File: src/rtl/ysyx_23060240_sram_arbiter_if.sv
// Bus bundle between the IFU/LSU requesters, the SRAM arbiter and the pmem SRAM port.
// master: the arbiter's view. It answers requesters and drives the SRAM request.
// slave: the environment's view. It covers the requesters and the SRAM model.
interface ysyx_23060240_sram_arbiter_if #(
  parameter int unsigned ADDR_W = 32,
  parameter int unsigned DATA_W = 32
);
  // IFU read port
  logic              ifu_valid;
  logic              ifu_ready;
  logic [ADDR_W-1:0] ifu_addr;
  logic              ifu_rvalid;
  logic              ifu_rready;
  logic [DATA_W-1:0] ifu_rdata;
  // LSU read/write port
  logic                lsu_valid;
  logic                lsu_ready;
  logic [ADDR_W-1:0]   lsu_addr;
  logic                lsu_wen;
  logic [DATA_W-1:0]   lsu_wdata;
  logic [DATA_W/8-1:0] lsu_wmask;
  logic                lsu_rvalid;
  logic                lsu_rready;
  logic [DATA_W-1:0]   lsu_rdata;
  // SRAM port
  logic                mem_req;
  logic                mem_gnt;
  logic [ADDR_W-1:0]   mem_addr;
  logic                mem_wen;
  logic [DATA_W-1:0]   mem_wdata;
  logic [DATA_W/8-1:0] mem_wmask;
  logic                mem_rvalid;
  logic [DATA_W-1:0]   mem_rdata;

  modport master (
    input  ifu_valid, ifu_addr, ifu_rready,
    input  lsu_valid, lsu_addr, lsu_wen, lsu_wdata, lsu_wmask, lsu_rready,
    input  mem_gnt, mem_rvalid, mem_rdata,
    output ifu_ready, ifu_rvalid, ifu_rdata,
    output lsu_ready, lsu_rvalid, lsu_rdata,
    output mem_req, mem_addr, mem_wen, mem_wdata, mem_wmask
  );

  modport slave (
    output ifu_valid, ifu_addr, ifu_rready,
    output lsu_valid, lsu_addr, lsu_wen, lsu_wdata, lsu_wmask, lsu_rready,
    output mem_gnt, mem_rvalid, mem_rdata,
    input  ifu_ready, ifu_rvalid, ifu_rdata,
    input  lsu_ready, lsu_rvalid, lsu_rdata,
    input  mem_req, mem_addr, mem_wen, mem_wdata, mem_wmask
  );
endinterface

File: src/rtl/ysyx_23060240_sram_arbiter.sv
// Shares the single pmem SRAM port between the IFU (read-only) and the LSU (read/write).
// The arbiter keeps one transaction in flight: accept, req/gnt, wait for data, hold the response.
module ysyx_23060240_sram_arbiter #(
  parameter int unsigned ADDR_W   = 32,
  parameter int unsigned DATA_W   = 32,
  parameter int unsigned ARB_MODE = 0   // 0: round-robin on ties, 1: LSU always wins ties
) (
  input  logic                          clk,
  input  logic                          rst_n,
  ysyx_23060240_sram_arbiter_if.master  bus
);

  localparam int unsigned MASK_W = DATA_W / 8;

  localparam logic [1:0] StIdle = 2'd0;
  localparam logic [1:0] StReq  = 2'd1;
  localparam logic [1:0] StWait = 2'd2;
  localparam logic [1:0] StResp = 2'd3;

  localparam logic OwnIfu = 1'b0;
  localparam logic OwnLsu = 1'b1;

  logic [1:0]        state_q, state_d;
  logic              last_owner_q, last_owner_d;
  logic              owner_q, owner_d;
  logic [ADDR_W-1:0] addr_q, addr_d;
  logic              wen_q, wen_d;
  logic [DATA_W-1:0] wdata_q, wdata_d;
  logic [MASK_W-1:0] wmask_q, wmask_d;
  logic [DATA_W-1:0] rdata_q, rdata_d;

  logic lsu_win, ifu_win, owner_rready;

  // Pick the winner among valid requesters; ready is only offered in IDLE and out of reset.
  always_comb begin
    // LSU wins when alone, in fixed-priority mode, or when IFU owned the last transaction.
    lsu_win       = bus.lsu_valid &
                    (~bus.ifu_valid | (ARB_MODE != 0) | (last_owner_q == OwnIfu));
    ifu_win       = bus.ifu_valid & ~lsu_win;
    bus.ifu_ready = rst_n & (state_q == StIdle) & ifu_win;
    bus.lsu_ready = rst_n & (state_q == StIdle) & lsu_win;
    owner_rready  = (owner_q == OwnLsu) ? bus.lsu_rready : bus.ifu_rready;
  end

  // Transaction sequencing: latch on accept, capture read data, release on rready.
  always_comb begin
    state_d      = state_q;
    last_owner_d = last_owner_q;
    owner_d      = owner_q;
    addr_d       = addr_q;
    wen_d        = wen_q;
    wdata_d      = wdata_q;
    wmask_d      = wmask_q;
    rdata_d      = rdata_q;
    unique case (state_q)
      StIdle: begin
        if (bus.lsu_ready) begin
          state_d      = StReq;
          owner_d      = OwnLsu;
          last_owner_d = OwnLsu;
          addr_d       = bus.lsu_addr;
          wen_d        = bus.lsu_wen;
          wdata_d      = bus.lsu_wdata;
          wmask_d      = bus.lsu_wen ? bus.lsu_wmask : '0;
        end else if (bus.ifu_ready) begin
          state_d      = StReq;
          owner_d      = OwnIfu;
          last_owner_d = OwnIfu;
          addr_d       = bus.ifu_addr;
          wen_d        = 1'b0;
          wdata_d      = '0;
          wmask_d      = '0;
        end
      end
      StReq: begin
        // A response is only meaningful once the request has been granted.
        if (bus.mem_gnt) begin
          if (bus.mem_rvalid) begin
            rdata_d = wen_q ? '0 : bus.mem_rdata;
            state_d = StResp;
          end else begin
            state_d = StWait;
          end
        end
      end
      StWait: begin
        if (bus.mem_rvalid) begin
          rdata_d = wen_q ? '0 : bus.mem_rdata;
          state_d = StResp;
        end
      end
      StResp: begin
        if (owner_rready) begin
          state_d = StIdle;
        end
      end
      default: state_d = StIdle;
    endcase
  end

  // State and latched transaction; synchronous reset drops anything in flight.
  always_ff @(posedge clk) begin
    if (!rst_n) begin
      state_q      <= StIdle;
      last_owner_q <= OwnIfu;
      owner_q      <= OwnIfu;
      addr_q       <= '0;
      wen_q        <= 1'b0;
      wdata_q      <= '0;
      wmask_q      <= '0;
      rdata_q      <= '0;
    end else begin
      state_q      <= state_d;
      last_owner_q <= last_owner_d;
      owner_q      <= owner_d;
      addr_q       <= addr_d;
      wen_q        <= wen_d;
      wdata_q      <= wdata_d;
      wmask_q      <= wmask_d;
      rdata_q      <= rdata_d;
    end
  end

  // SRAM and response outputs come straight from registered state.
  always_comb begin
    bus.mem_req    = (state_q == StReq);
    bus.mem_addr   = addr_q;
    bus.mem_wen    = wen_q;
    bus.mem_wdata  = wdata_q;
    bus.mem_wmask  = wmask_q;
    bus.ifu_rvalid = (state_q == StResp) & (owner_q == OwnIfu);
    bus.lsu_rvalid = (state_q == StResp) & (owner_q == OwnLsu);
    bus.ifu_rdata  = rdata_q;
    bus.lsu_rdata  = rdata_q;
  end

endmodule

File: src/flat_wrapper.sv
// flat-port wrapper written by rule: the top's interface ports become plain ports
module ysyx_23060240_sram_arbiter_flat 
#(
  parameter int unsigned ADDR_W   = 32,
  parameter int unsigned DATA_W   = 32,
  parameter int unsigned ARB_MODE = 0                                                     
)
  (clk, rst_n, bus_ifu_valid, bus_ifu_addr, bus_ifu_rready, bus_lsu_valid, bus_lsu_addr, bus_lsu_wen, bus_lsu_wdata, bus_lsu_wmask, bus_lsu_rready, bus_mem_gnt, bus_mem_rvalid, bus_mem_rdata, bus_ifu_ready, bus_ifu_rvalid, bus_ifu_rdata, bus_lsu_ready, bus_lsu_rvalid, bus_lsu_rdata, bus_mem_req, bus_mem_addr, bus_mem_wen, bus_mem_wdata, bus_mem_wmask);
  ysyx_23060240_sram_arbiter_if #(.ADDR_W(ADDR_W), .DATA_W(DATA_W)) bus_i ();
  input  logic clk;
  input  logic rst_n;
  input wire logic [$bits(bus_i.ifu_valid)-1:0] bus_ifu_valid;
  input wire logic [$bits(bus_i.ifu_addr)-1:0] bus_ifu_addr;
  input wire logic [$bits(bus_i.ifu_rready)-1:0] bus_ifu_rready;
  input wire logic [$bits(bus_i.lsu_valid)-1:0] bus_lsu_valid;
  input wire logic [$bits(bus_i.lsu_addr)-1:0] bus_lsu_addr;
  input wire logic [$bits(bus_i.lsu_wen)-1:0] bus_lsu_wen;
  input wire logic [$bits(bus_i.lsu_wdata)-1:0] bus_lsu_wdata;
  input wire logic [$bits(bus_i.lsu_wmask)-1:0] bus_lsu_wmask;
  input wire logic [$bits(bus_i.lsu_rready)-1:0] bus_lsu_rready;
  input wire logic [$bits(bus_i.mem_gnt)-1:0] bus_mem_gnt;
  input wire logic [$bits(bus_i.mem_rvalid)-1:0] bus_mem_rvalid;
  input wire logic [$bits(bus_i.mem_rdata)-1:0] bus_mem_rdata;
  output wire logic [$bits(bus_i.ifu_ready)-1:0] bus_ifu_ready;
  output wire logic [$bits(bus_i.ifu_rvalid)-1:0] bus_ifu_rvalid;
  output wire logic [$bits(bus_i.ifu_rdata)-1:0] bus_ifu_rdata;
  output wire logic [$bits(bus_i.lsu_ready)-1:0] bus_lsu_ready;
  output wire logic [$bits(bus_i.lsu_rvalid)-1:0] bus_lsu_rvalid;
  output wire logic [$bits(bus_i.lsu_rdata)-1:0] bus_lsu_rdata;
  output wire logic [$bits(bus_i.mem_req)-1:0] bus_mem_req;
  output wire logic [$bits(bus_i.mem_addr)-1:0] bus_mem_addr;
  output wire logic [$bits(bus_i.mem_wen)-1:0] bus_mem_wen;
  output wire logic [$bits(bus_i.mem_wdata)-1:0] bus_mem_wdata;
  output wire logic [$bits(bus_i.mem_wmask)-1:0] bus_mem_wmask;
  assign bus_i.ifu_valid = bus_ifu_valid;
  assign bus_i.ifu_addr = bus_ifu_addr;
  assign bus_i.ifu_rready = bus_ifu_rready;
  assign bus_i.lsu_valid = bus_lsu_valid;
  assign bus_i.lsu_addr = bus_lsu_addr;
  assign bus_i.lsu_wen = bus_lsu_wen;
  assign bus_i.lsu_wdata = bus_lsu_wdata;
  assign bus_i.lsu_wmask = bus_lsu_wmask;
  assign bus_i.lsu_rready = bus_lsu_rready;
  assign bus_i.mem_gnt = bus_mem_gnt;
  assign bus_i.mem_rvalid = bus_mem_rvalid;
  assign bus_i.mem_rdata = bus_mem_rdata;
  assign bus_ifu_ready = bus_i.ifu_ready;
  assign bus_ifu_rvalid = bus_i.ifu_rvalid;
  assign bus_ifu_rdata = bus_i.ifu_rdata;
  assign bus_lsu_ready = bus_i.lsu_ready;
  assign bus_lsu_rvalid = bus_i.lsu_rvalid;
  assign bus_lsu_rdata = bus_i.lsu_rdata;
  assign bus_mem_req = bus_i.mem_req;
  assign bus_mem_addr = bus_i.mem_addr;
  assign bus_mem_wen = bus_i.mem_wen;
  assign bus_mem_wdata = bus_i.mem_wdata;
  assign bus_mem_wmask = bus_i.mem_wmask;
  ysyx_23060240_sram_arbiter #(.ADDR_W(ADDR_W), .DATA_W(DATA_W), .ARB_MODE(ARB_MODE)) u_core (.clk(clk), .rst_n(rst_n), .bus(bus_i));
endmodule
File: config.mk
export PLATFORM = asap7
export DESIGN_NAME = ysyx_23060240_sram_arbiter_flat
export DESIGN_NICKNAME = d
export VERILOG_FILES = /design/src/rtl/ysyx_23060240_sram_arbiter_if.sv /design/src/rtl/ysyx_23060240_sram_arbiter.sv /design/src/flat_wrapper.sv
export SDC_FILE = /design/constraint.sdc
export NUM_CORES = 1
export LEC_CHECK = 0
export BUFFER_PORTS_ARGS = -buffer_cell BUFx4_ASAP7_75t_R
export CAP_MARGIN = 10
export CORE_ASPECT_RATIO = 0.8
export CORE_MARGIN = 1.2
export CORE_UTILIZATION = 52
export CORNER = BC
export DETAILED_ROUTE_END_ITERATION = 6
export PLACE_DENSITY = 0.88
export RECOVER_POWER = 100
export SLEW_MARGIN = 30
export SYNTH_ARGS = -nofsm -noshare
export SYNTH_HDL_FRONTEND = slang
export SYNTH_SLANG_ARGS = --single-unit
export TNS_END_PERCENT = 1
File: constraint.sdc
# times in ps, capacitances in fF
create_clock -name clk -period 400 [get_ports clk]
set_input_delay 20 -clock clk [delete_from_list [all_inputs] [get_ports clk]]
set_output_delay 20 -clock clk [all_outputs]
set_load 2 [all_outputs]
[Word-level counts from Yosys, hierarchy flattened]
Index checks and enable logic that the tools add are counted.
Word-level totals
  bits in read-only memories: 0
  word-level logic and storage cells: 53
  memories: 0
  register bits after elaboration: 104
  bits in writable memories: 0
  output and inout bits: 138
  latch bits: 0
  input bits: 141
Operators by class
  equality and inequality tests: 7
  shift-type cells: 0
  add/sub/neg operators: 0
  reductions and logical operators: 6
  order comparisons: 0
  multiply operators: 0
  muxes and demuxes: 22
  div/mod/pow operators: 0
  bitwise gates (word level): 11
Operators by type and width (count)
  32-bit two-way mux: 7
  32-bit case mux with 2 select lines: 1
  4-bit two-way mux: 3
  2-bit two-way mux: 5
  2-bit case mux with 4 select lines: 1
  1-bit bitwise AND: 7
  1-bit two-way mux: 5
  2-bit == test (second input constant): 2
  2-bit != test (second input constant): 2
  2-bit AND reduction: 2
  4-bit AND reduction: 1
  2-bit nonzero test: 2
  3-bit != test (second input constant): 1
  1-bit inverter: 3
  2-bit by 1-bit == test with 1-bit output (second input constant): 1
  2-bit zero test: 1
  2-bit by 1-bit != test with 1-bit output (second input constant): 1
  1-bit bitwise OR: 1

[Depth between registers and ports, before layout]
Gate-level depths: netlist (run 1).
  depth in word-level cells: 9
  mapped depth: 9
  gate-level depth less buffers: 7

[Worst setup path before layout (run 1)]
Ideal clock, no wire load.
  path type: register to register
  start: reg u_core.state_q[1]
  end: reg u_core.addr_q[10], in the netlist u_core.bus.mem_addr[10]
  arrival: 172.4 ps
  stages on the path, launching flop included: 9
  data required time: 384.8 ps
  period minus slack after synthesis: 187.6 ps
  setup slack: 212.4 ps
  cell sequence: DFFHQNx1 BUFx6f AND3x2 BUFx6f OAI21x1 BUFx3 BUFx2 NAND2x1 OA211x2
Between the ends
  cells in the longest elaborated chain, start to end: 5
  elaborated cells between the ends (all ways): 7
  those cells by class: mux: 1; bitwise: 3; reduce/logical: 3
RTL lines
  start: declaration: RTL line ysyx_23060240_sram_arbiter.sv:23  | logic [1:0] state_q, state_d;
  start signal: assignment: RTL line ysyx_23060240_sram_arbiter.sv:104  | state_q <= StIdle;
  start signal: assignment: RTL line ysyx_23060240_sram_arbiter.sv:113  | state_q <= state_d;
  2-bit zero test *: RTL line ysyx_23060240_sram_arbiter.sv:40, ysyx_23060240_sram_arbiter.sv:41, ysyx_23060240_sram_arbiter.sv:55
  1-bit bitwise AND: RTL line ysyx_23060240_sram_arbiter.sv:40, ysyx_23060240_sram_arbiter.sv:41
  1-bit bitwise AND (on tied branches): RTL line ysyx_23060240_sram_arbiter.sv:40, ysyx_23060240_sram_arbiter.sv:41
  2-bit nonzero test (no line)
  2-bit AND reduction (no line)
  end signal: assignment: RTL line ysyx_23060240_sram_arbiter.sv:116  | addr_q <= addr_d;
  end: declaration: RTL line ysyx_23060240_sram_arbiter.sv:26  | logic [ADDR_W-1:0] addr_q, addr_d;
Mark *: on every way between the ends. The rest lies on a longest branch, timed or not.
A chain may end at the register's enable or synchronous reset.

[Worst setup path after layout (run 1)]
  start: reg u_core.state_q[0]
  end: out bus_lsu_ready
Between the ends
  cells in the longest elaborated chain, start to end: 3
RTL lines
  2-bit zero test: RTL line ysyx_23060240_sram_arbiter.sv:41  | bus.lsu_ready = rst_n & (state_q == StIdle) & lsu_win;
  1-bit bitwise AND (2 in a row): RTL line ysyx_23060240_sram_arbiter.sv:41
  end: declaration: RTL line flat_wrapper.sv:27  | output wire logic [$bits(bus_i.lsu_ready)-1:0] bus_lsu_ready;
Every way passes these cells.

==> reports/metrics.csv, run 1 <==
stage,metric,value,unit
yosys,ys_seq_area_share,41.6,%
run,max_cap_violations,0,
floorplan,die_y,13.0,um
clock_network,clk_pin_slew,23,ps
detailed_routing,vias_per_cell,6.47,
power_and_ir_drop,ir_drop,3.35,mV
yosys,synth_area_leaders,"DFFHQNx1 (42%), AND2x2 (8.6%), BUFx2 (6.5%)",
sta,max_freq,2970,MHz
clock_network,cts_hold_buf,69,
sta,slew_viol_final,0,
clock_network,cts_setup_buffers,0,
global_route,grt_overflow_total,0,
critical_path,critPathMaxStageDelay,63,ps
global_route,use_m3,21.4,%
floorplan,num_rows,38,
detailed_routing,wl_per_cell,2.00,um
floorplan,dieArea,203,um2
global_route,grt_max_degree,106,
yosys,synth_seq_cells,104,
place,post-dp-hpwl,1450,um
global_route,use_m2,23.5,%
global_route,gr-max-usage-layer,M2,
sta,setup_tns,0,ps
floorplan,ios,279,
critical_path,critPathTopFamily,simple AND/OR/NAND/NOR gates,
sta,rsz0062_at_grt,no,
yosys,yosysTopAreaCell,DFFHQNx1,
place,place_area,97.4,um2
critical_path,crit_chain,"AND3x2, NAND2x2, INVx4, BUFx4",
detailed_routing,vias,6340,
sta,tightest_slew,292,ps
yosys,netlist_instances,617,
clock_network,clk_path_buf_depth,2,
place,io_buffers,278,
global_route,first_global_vias,6252,
detailed_routing,ant_nets,0,
sta,min_period,336,ps
yosys,synthXorXnorAreaFrac,0,%
yosys,synth_compound_area_share,21.3,%
sta,finClkSkew,3.70,ps
yosys,syn_area_per_cell,0.118,um2
clock_network,cts_sinks,104,
place,dp.cells,894,
yosys,yosys.area_share.simple,21.5,%
yosys,synth_cell_types,21,
final_layout,layout.cells.non_filler,980,
critical_path,crit_required,380,ps
final_layout,final_cell_mix,"BUFx4 (287), INVx1 (107), DFFHQNx1 (104)",
clock_network,clk_latency,50,ps
sta,hold_slack,3.27,ps
detailed_routing,drt_iter0_drc,175,
clock_network,clock-root-buffer,BUFx4,
global_route,grtUsagem4,7.41,%
yosys,yosys_warnings,1,
final_layout,final_cell_area,105,um2
floorplan,dieWidth,15.6,um
power_and_ir_drop,internal-power,746,uW
power_and_ir_drop,p_sw,326,uW
detailed_routing,wl,1960,um
sta,setup_viol,0,
power_and_ir_drop,p_per_area,10300,mW/mm2
clock_network,cts_tree,done,
critical_path,critical_path_buf_inv_count,2,
critical_path,cp.arrival,316,ps
sta,period_share,84.1,%
critical_path,start_kind,register,
yosys,synth_fp_nets,758,
hold_path,hold_class,input port to register,
detailed_routing,drc,0,
sta,hold_viol,0,
yosys,synthAdderAreaFrac,0,%
power_and_ir_drop,switching_share,30.4,%
place,gp_congestion,0.543,
sta,relSlewSlack,8.76,%
floorplan,start_util,53.9,%
global_route,grt_usage,11.6,%
detailed_routing,wl_m3,839,um
clock_network,cts_buffers,9,
power_and_ir_drop,power_frac_seq,44.5,%
clock_network,htree_num_levels,3,
detailed_routing,dr_wl_m4,330,um
critical_path,slowest_stage,NAND2x2,
critical_path,worst_setup_path_end_kind,output port,
final_layout,nets,1040,
global_route,grt_pass1_wl,3030,um
critical_path,critPathKind,register to output port,
detailed_routing,first_pass_iters,4,
yosys,synth_top_area_share,41.6,%
power_and_ir_drop,pwr-share-clk,21.1,%
critical_path,critPathMaxFanout,37,
final_layout,syn_to_final_growth,43.3,%
final_layout,drive_gt1_share,57.0,%
power_and_ir_drop,power_frac_comb,34.4,%
run_status,status,completed,
floorplan,core_area,135,um2
yosys,syn_area,72.9,um2
yosys,synth_comb_area_leader,simple AND/OR/NAND/NOR gates,
clock_network,cts-resized-gates,0,
detailed_routing,wl_m2,648,um
power_and_ir_drop,p_leak,0.0701,uW
final_layout,diodes,0,
final_layout,final_common_cell,BUFx4,
final_layout,finish.utilization,77.3,%
[routing by layer]
metal / up-vias / part of all wire [%]
M7: - / 0
M6: 0 / 0
M2: 3144 / 33
M1: 2525 / -
M4: 145 / 17
M3: 526 / 43
M5: 0 / 7.3
[cell usage after synthesis (all sizes together)]
library cell / number
AND2: 72
OR4: 1
AND3: 36
NAND2: 34
OR3: 3
NOR2: 32
INV: 108
OA211: 35
OAI21: 5
OA21: 37
BUF: 81
AO32: 37
AO21: 32
DFFHQN: 104
[registers in the layout, summed over array words and instances (netlist names)]
register / count
u_core.bus.mem_wdata: 32
u_core.bus.ifu_rdata: 32
u_core.bus.mem_wen: 1
u_core.last_owner_q: 1
u_core.bus.mem_wmask: 4
u_core.bus.mem_addr: 32
u_core.state_q: 2
[power groups by stage]
stage               Clock (uW)  Combinational [uW]  Sequential, uW
detailed placement           0                 352             494
global placement             0                 348             493
CTS                        229                 369             478
floorplan                    0                 240             486
global route               240                 383             480
finish                     226                 369             478
[path summary, 6_finish.rpt]
kind,startpoint,endpoint,slack [ps],cells after the start
worst max-delay path,u_core.state_q[0],bus_lsu_ready,64,4
worst min-delay path,bus_lsu_wen,u_core.bus.mem_wmask[2],3,3
worst max register to register,u_core.state_q[0],u_core.bus.mem_wmask[3],93,5
worst min register to register,u_core.bus.ifu_rdata[6],u_core.bus.ifu_rdata[6],54,2
[final cells by class]
type / instances / area, um2
repair buffers: 352 / 33.9
multi-input cells: 324 / 31.2
flip-flops and latches: 104 / 30.3
clock inverters: 6 / 1.01
clock buffers: 10 / 1.15
well taps: 76 / 2.22
inverters: 108 / 4.77
fillers: 615 / 30.6
[worst min-delay path: cells and delay by family]
kind,cells,cell delay [ps]
buffers and inverters,1,18
AND/OR/NAND/NOR,1,13
AO/OA/AOI/OAI,1,16
[logic make-up (layout without fill, tap and decap cells)]
logic type / count (synthesis) / count (layout)
compound gates: 146 / 146
buf+inv: 189 / 476
flops: 104 / 104
simple gates: 178 / 178
[metrics by stage]
stage / setup slack [ps] / power, uW
after global placement: 110 / 841
after CTS: 63.1 / 1080
after floorplan: 212 / 726
after detailed placement: 101 / 846
final: 63.6 / 1070
after global routing: 47.8 / 1100
(Power assumes the default switching activity.)
==> run 2: changes to the inputs <==
Settings changed: ABC_AREA from default to 1, CORE_UTILIZATION 52 to 44, PLACE_DENSITY 0.88 to 0.78.
Clock period 400 ps to 290 ps, I/O delays scaled along.
==> run 2 against run 1 <==
Compared with the run above:
- synthesized cell count rose by 8.3%
- sequential power rose by 72%
- largest cell class unchanged
- highest routed layer unchanged
- clock power up 44%
- sequential share of layout area down 3.5 points
- combinational power increased to 3.6 times the previous value
- final cell count up 18%
==> reports/metrics.csv, run 2 <==
stage,metric,value,unit,change
critical_path,r2r-start,u_core.last_owner_q,,
detailed_routing,wl,2080,um,+6.1%
power_and_ir_drop,p_sw,895,uW,+170%
critical_path,slowest_stage,BUFx2,,
yosys,synth_seq_cells,104,,unchanged
yosys,yosys_warnings,1,,unchanged
detailed_routing,ant_nets,0,,unchanged
global_route,grt_usage,10.1,%,-1.5 points
detailed_routing,drc,0,,unchanged
critical_path,cp.arrival,314,ps,-3 ps
critical_path,start_kind,register,,
clock_network,htree_num_levels,3,,unchanged
final_layout,diodes,0,,unchanged
final_layout,drive_gt1_share,51.7,%,-5.2 points
clock_network,cts_sinks,104,,unchanged
global_route,grt_pass1_wl,3280,um,+8.2%
place,place_ws,59.9,ps,-40.8 ps
run_status,status,completed,,
yosys,ys.flop_type,DFFHQNx1,,
power_and_ir_drop,switching_share,36.2,%,+5.8 points
yosys,synth_fp_nets,809,,+6.7%
power_and_ir_drop,pwr-share-clk,13.1,%,-8.0 points
sta,fin_ws,16.0,ps,-47.6 ps
yosys,synthArstFlopShare,0,%,unchanged
floorplan,start_util,45.5,%,-8.4 points
floorplan,dieWidth,17.3,um,+11%
power_and_ir_drop,power_frac_seq,33.1,%,-11 points
power_and_ir_drop,internal-power,1580,uW,+110%
critical_path,rr_endpoint,u_core.bus.mem_addr[17],,
global_route,first_global_vias,6702,,+7.2%
run,max_cap_violations,0,,unchanged
sta,hold_viol,0,,unchanged
critical_path,critPathTopFamily,buffers and inverters,,
sta,relSlewSlack,46.0,%,+37 points
place,io_buffers,278,,unchanged
hold_path,worst_hold_path.endpoint,u_core.bus.ifu_rdata[7],,
floorplan,core_area,172,um2,+28%
clock_network,clk_latency,51,ps,about the same
hold_path,hold_depth,4,,+1
critical_path,critPathKind,register to register,,
detailed_routing,vias,6907,,+8.9%
floorplan,ios,279,,unchanged
final_layout,nets,1203,,+16%
clock_network,clk_pin_slew,25,ps,+2 ps
clock_network,cts_setup_buffers,0,,unchanged
sta,setup_viol,0,,unchanged
yosys,yosysTopAreaCell,DFFHQNx1,,
global_route,grt_max_degree,68,,-36%
final_layout,final_cell_area,119,um2,+14%
yosys,syn_area_per_cell,0.118,um2,-0.56%
sta,setup_tns,0,ps,unchanged
critical_path,worst_setup_path_end_kind,register,,
sta,period_share,94.5,%,
yosys,synth_area_leaders,"DFFHQNx1 (39%), NAND2x1 (11%), AO21x1 (7.5%)",,
global_route,grt_overflow_total,0,,unchanged
detailed_routing,first_pass_iters,3,,-1
sta,slew_viol_final,0,,unchanged
floorplan,dieArea,249,um2,+22%
global_route,use_m2,21.0,%,-2.5 points
sta,min_period,274,ps,
clock_network,clk_path_buf_depth,2,,unchanged
detailed_routing,drt_iter0_drc,74,,-58%
sta,finClkSkew,3.54,ps,-0.161 ps
critical_path,worst_r2r_path_depth,8,,+3
detailed_routing,wl_per_cell,1.81,um,-9.8%
critical_path,critical_path_buf_inv_count,3,,+1
critical_path,crit_chain,"INVx1, AOI21x1, NAND2x1, BUFx2, NAND2x1, AO21x1, BUFx2, AOI21x1",,
final_layout,finish.utilization,69.0,%,-8.3 points
global_route,gr-max-usage-layer,M2,,
critical_path,critPathMaxFanout,36,,-2.7%
sta,rsz0062_at_grt,no,,
hold_path,min_from,bus_mem_rdata[7],,
clock_network,clock-root-buffer,BUFx4,,
yosys,ys_seq_area_share,38.6,%,-3.0 points
sta,tightest_slew,173,ps,-119 ps
place,post-dp-hpwl,1490,um,+2.8%
critical_path,crit_required,330,ps,-50 ps
yosys,netlist_instances,668,,+8.3%
power_and_ir_drop,p_leak,0.0806,uW,+15%
final_layout,final_cell_mix,"BUFx4 (287), BUFx2 (174), INVx1 (115)",,
global_route,grtUsagem4,6.05,%,-1.4 points
clock_network,cts_buffers,9,,unchanged
place,place_area,105,um2,+7.5%
global_route,use_m3,18.7,%,-2.7 points
floorplan,num_rows,43,,+13%
sta,max_freq,3650,MHz,
hold_path,hold_class,input port to register,,
power_and_ir_drop,p_per_area,20800,mW/mm2,+100%
clock_network,cts_tree,done,,
power_and_ir_drop,power_frac_comb,53.7,%,+19 points
yosys,synth_top_area_share,38.6,%,-3.0 points
critical_path,reg2reg_slack,16,ps,-77 ps
yosys,yosysMostFrequentCell,INVx1,,
final_layout,final_common_cell,BUFx4,,
power_and_ir_drop,ir_drop,7.41,mV,+120%
yosys,synth_cell_types,22,,+4.8%
detailed_routing,vias_per_cell,5.99,,-7.4%
critical_path,critPathMaxStageDelay,60,ps,-3 ps
final_layout,syn_to_final_growth,51.6,%,
yosys,syn_area,78.5,um2,+7.7%
yosys,synth_common_cells,"INVx1 (116), DFFHQNx1 (104), NAND2x1 (100)",,
place,gp_congestion,0.548,,+0.77%
floorplan,die_y,14.3,um,+10%
==> run 2: cell count changes in the layout (fill, tap and decap cells not counted), sizes merged, moves of 8 or more <==
cell	delta
AOI22	+32
AO32	-36
BUF	+107
AND3	-27
AND2	-37
AO21	+35
OA211	-35
NAND2	+68
AOI21	+37
INV	+8
==> run 2: power by group through the flow <==
stage,Sequential [uW],Combinational [uW],Clock [uW]
finish,820,1330,325
CTS,819,1340,330
global placement,843,1260,0
global route,827,1390,342
floorplan,826,907,0
detailed placement,844,1260,0
==> run 2: cell type report <==
| class | instances | area, um2 |
|---|---|---|
| sequential | 104 | 30.3 |
| inverter | 117 | 5.18 |
| clock buffer | 11 | 1.27 |
| tap | 86 | 2.51 |
| timing repair buffer | 458 | 41.9 |
| clock inverter | 5 | 0.962 |
| fill | 873 | 53.4 |
| multi-input combinational | 372 | 36.9 |
==> run 2: routing by layer <==
layer | vias to the layer above | routed length (um)
M4 | 172 | 261
M7 | - | 0
M1 | 2832 | -
M6 | 0 | 0
M3 | 478 | 927
M2 | 3425 | 743
M5 | 0 | 150
==> run 2: how the worst max path moves through the flow <==
stage / start / endpoint / cells after the start
after floorplan: u_core.last_owner_q / u_core.bus.mem_wmask[0] / 7
after global placement: u_core.last_owner_q / u_core.bus.mem_wmask[3] / 7
after detailed placement: u_core.state_q[1] / u_core.bus.mem_addr[5] / 8
after CTS: u_core.state_q[1] / bus_lsu_ready / 6
after global routing: u_core.last_owner_q / bus_lsu_ready / 6
final: u_core.last_owner_q / u_core.bus.mem_addr[17] / 8
==> run 2: logic make-up after synthesis <==
| kind of cell | Yosys count | share of synthesized area [%] |
|---|---|---|
| xor gates and xnor gates | 1 | 0.204 |
| AOI/OAI and AO/OA | 179 | 24.6 |
| buffers and inverters | 192 | 14.3 |
| and+or+nand+nor | 192 | 22.3 |
| DFF | 104 | 38.6 |
==> run 2: timing repair <==
item | in CTS | in global routing
hold buffers | 169 | 0
gates resized for setup | 0 | 2
hold endpoints to repair | 101 | 0
setup endpoints to repair | 0 | 1
==> run 2: worst min-delay path: stages <==
cell and delay [ps]:
BUFx2 10, BUFx4 17, AO21x1 13, AND2x2 14
==> run 2: per-stage QoR <==
| step | hold slack (ps) | instances | total power (uW) |
|---|---|---|---|
| finish | 2.84 | 1153 | 2470 |
| global route | 0.522 | 1153 | 2560 |
| CTS | 2.23 | 1153 | 2490 |
| detailed placement | 35.6 | 968 | 2100 |
| global placement | 35.6 | 968 | 2100 |
| floorplan | 17.5 | 668 | 1730 |
==> run 3: changes to the inputs <==
Settings changed: PLACE_DENSITY 0.78 to default, PLACE_DENSITY_LB_ADDON from default to 0.2.
==> run 3 against run 2 <==
Compared with the run above:
- final cell count is 0.26% lower
- die area stayed put
- clock skew is 0.24 ps lower
- cell area is 0.33% lower
- non-clock buffer count is 3 lower
- power is 1.2% higher
- critical path depth is 2 lower
==> reports/metrics.csv, run 3 (same netlist as run 2, synthesis figures left out) <==
stage,metric,value,unit,change
detailed_routing,drt_iter0_drc,85,,+15%
sta,rsz0062_at_grt,no,,
sta,relSlewSlack,35.7,%,-10 points
detailed_routing,wl_m2,727,um,-2.2%
global_route,grt_pass1_wl,3310,um,+0.88%
clock_network,clk_path_buf_depth,2,,unchanged
sta,fin_ws,12.6,ps,-3.32 ps
place,gp_congestion,0.551,,+0.57%
power_and_ir_drop,internal-power,1600,uW,+1.6%
power_and_ir_drop,switching_share,35.9,%,-0.25 points
sta,slew_viol_final,0,,unchanged
clock_network,cts_tree,done,,
place,post-dp-hpwl,1500,um,+0.52%
clock_network,cts_buffers,9,,unchanged
final_layout,final_common_cell,BUFx4,,
critical_path,cp.arrival,263,ps,-51 ps
floorplan,dieArea,249,um2,unchanged
critical_path,rr_endpoint,u_core.bus.mem_addr[22],,
clock_network,cts_sinks,104,,unchanged
hold_path,hold_class,input port to register,,
sta,finClkSkew,3.30,ps,-0.241 ps
global_route,grt_overflow_total,0,,unchanged
run_status,status,completed,,
critical_path,crit_required,276,ps,-54 ps
detailed_routing,dr_wl_m4,236,um,-9.6%
clock_network,cts_setup_buffers,0,,unchanged
critical_path,worst_r2r_path_depth,8,,unchanged
detailed_routing,vias,6906,,-0.014%
place,place_area,104,um2,-0.36%
detailed_routing,first_pass_iters,4,,+1
critical_path,slowest_stage,DFFHQNx1,,
final_layout,final_cell_mix,"BUFx4 (287), BUFx2 (172), INVx1 (115)",,
floorplan,dieWidth,17.3,um,unchanged
clock_network,clk_latency,50,ps,about the same
sta,hold_viol,0,,unchanged
floorplan,die_y,14.3,um,unchanged
clock_network,htree_num_levels,3,,unchanged
sta,max_freq,3610,MHz,-1.2%
sta,min_period,277,ps,+3.32 ps
power_and_ir_drop,p_sw,899,uW,+0.49%
global_route,grt_max_degree,68,,unchanged
sta,tightest_slew,206,ps,+33.2 ps
place,io_buffers,278,,unchanged
critical_path,reg2reg_slack,18,ps,+2 ps
detailed_routing,wl_per_cell,1.81,um,about the same
run,max_cap_violations,0,,unchanged
sta,hold_slack,4.00,ps,+1.16 ps
detailed_routing,drc,0,,unchanged
final_layout,final_cell_area,119,um2,-0.33%
global_route,grt_usage,10.1,%,-0.044 points
power_and_ir_drop,power_frac_seq,32.8,%,-0.3 points
critical_path,start_kind,register,,
final_layout,drive_gt1_share,51.8,%,+0.052 points
power_and_ir_drop,ir_drop,7.72,mV,+4.1%
critical_path,r2r-start,u_core.state_q[0],,
power_and_ir_drop,power_frac_comb,53.3,%,-0.4 points
power_and_ir_drop,pwr-share-clk,13.9,%,+0.8 points
critical_path,setup.worst_path.end,bus_lsu_ready,,
critical_path,critPathKind,register to output port,,
final_layout,fill_cells,820,,-6.1%
detailed_routing,wl_m3,947,um,+2.2%
critical_path,timing.critical_path.from,u_core.last_owner_q,,
final_layout,syn_to_final_growth,51.1,%,
final_layout,diodes,0,,unchanged
power_and_ir_drop,finalPower,2500,uW,+1.2%
sta,setup_tns,0,ps,unchanged
clock_network,clock-root-buffer,BUFx4,,
detailed_routing,top_layer,M5,,
critical_path,worst_setup_path_end_kind,output port,,
floorplan,start_util,45.5,%,unchanged
global_route,first_global_vias,6956,,+3.8%
power_and_ir_drop,p_leak,0.0807,uW,about the same
floorplan,ios,279,,unchanged
critical_path,crit_chain,"INVx1, AOI21x1, NAND2x2, INVx3, BUFx12f, BUFx4",,
place,place_ws,54.8,ps,-5.16 ps
sta,setup_viol,0,,unchanged
floorplan,num_rows,43,,unchanged
clock_network,clk_pin_slew,24,ps,about the same
detailed_routing,vias_per_cell,6.01,,+0.25%
critical_path,critPathMaxFanout,29,,-19%
detailed_routing,ant_nets,0,,unchanged
floorplan,core_area,172,um2,unchanged
sta,period_share,95.6,%,+1.1 points
power_and_ir_drop,p_per_area,21100,mW/mm2,+1.5%
detailed_routing,wl,2080,um,-0.19%
critical_path,critPathMaxStageDelay,53,ps,-7 ps
final_layout,nets,1200,,-0.25%
[run 3: cell types whose count changed in the layout (fill, tap and decap cells not counted), sizes merged]
cell,previous run,this run
INV,120,122
CKINVDC,2,0
BUF,469,466
[run 3: how the worst min path moves through the flow]
stage	from	endpoint	slack [ps]	cells after the start
6_report	bus_mem_rdata[9]	u_core.bus.ifu_rdata[9]	4	4
5_1_grt	bus_mem_rdata[9]	u_core.bus.ifu_rdata[9]	1	4
4_1_cts	bus_mem_rdata[9]	u_core.bus.ifu_rdata[9]	2	4
3_5_place_dp	bus_lsu_wdata[22]	u_core.bus.mem_wdata[22]	36	3
3_3_place_gp	bus_lsu_wdata[2]	u_core.bus.mem_wdata[2]	35	3
2_1_floorplan	bus_lsu_wdata[0]	u_core.bus.mem_wdata[0]	17	2
[run 3: metal layers]
layer | GRT usage [%] | vias up
M7 | 0 | -
M6 | 0 | 0
M5 | 5.01 | 0
M4 | 5.13 | 172
M3 | 19.2 | 451
M2 | 20.2 | 3457
M1 | - | 2826
[run 3: critical path, delay by kind of cell, from the launching register on]
| family | cells | cell delay [ps] |
|---|---|---|
| buf+inv | 4 | 111 |
| flops | 1 | 53 |
| compound gates | 1 | 20 |
| simple gates | 1 | 17 |
[run 3: what timing repair did]
| action | CTS | global route |
|---|---|---|
| hold buffers | 169 | 0 |
| hold endpoints to repair | 101 | 0 |
| gates resized for setup | 1 | 2 |
| endpoints found under the setup margin | 1 | 1 |
[run 3: power groups by stage]
stage                     clock, uW  sequential [uW]  combinational (uW)
after floorplan                   0              826                 907
after global placement            0              845                1240
after detailed placement          0              846                1250
after CTS                       353              822                1330
after global routing            368              829                1390
final                           348              822                1330
[run 3: area by class of cell]
class                   count  area [um2]  area share [%]
clock inverters             5       0.539           0.455
multi-input cells         372        37.0            31.2
flip-flops and latches    104        30.3            25.6
repair buffers            455        41.6            35.1
clock buffers              11        1.47            1.24
inverters                 117        5.16            4.35
well taps                  86        2.51            2.11
[run 3: through the flow]
stage	util (%)	cells
6_report	68.8	1150
5_1_grt	68.8	1150
4_1_cts	68.8	1150
3_5_place_dp	60.5	965
3_3_place_gp	60.5	965
2_1_floorplan	-	668
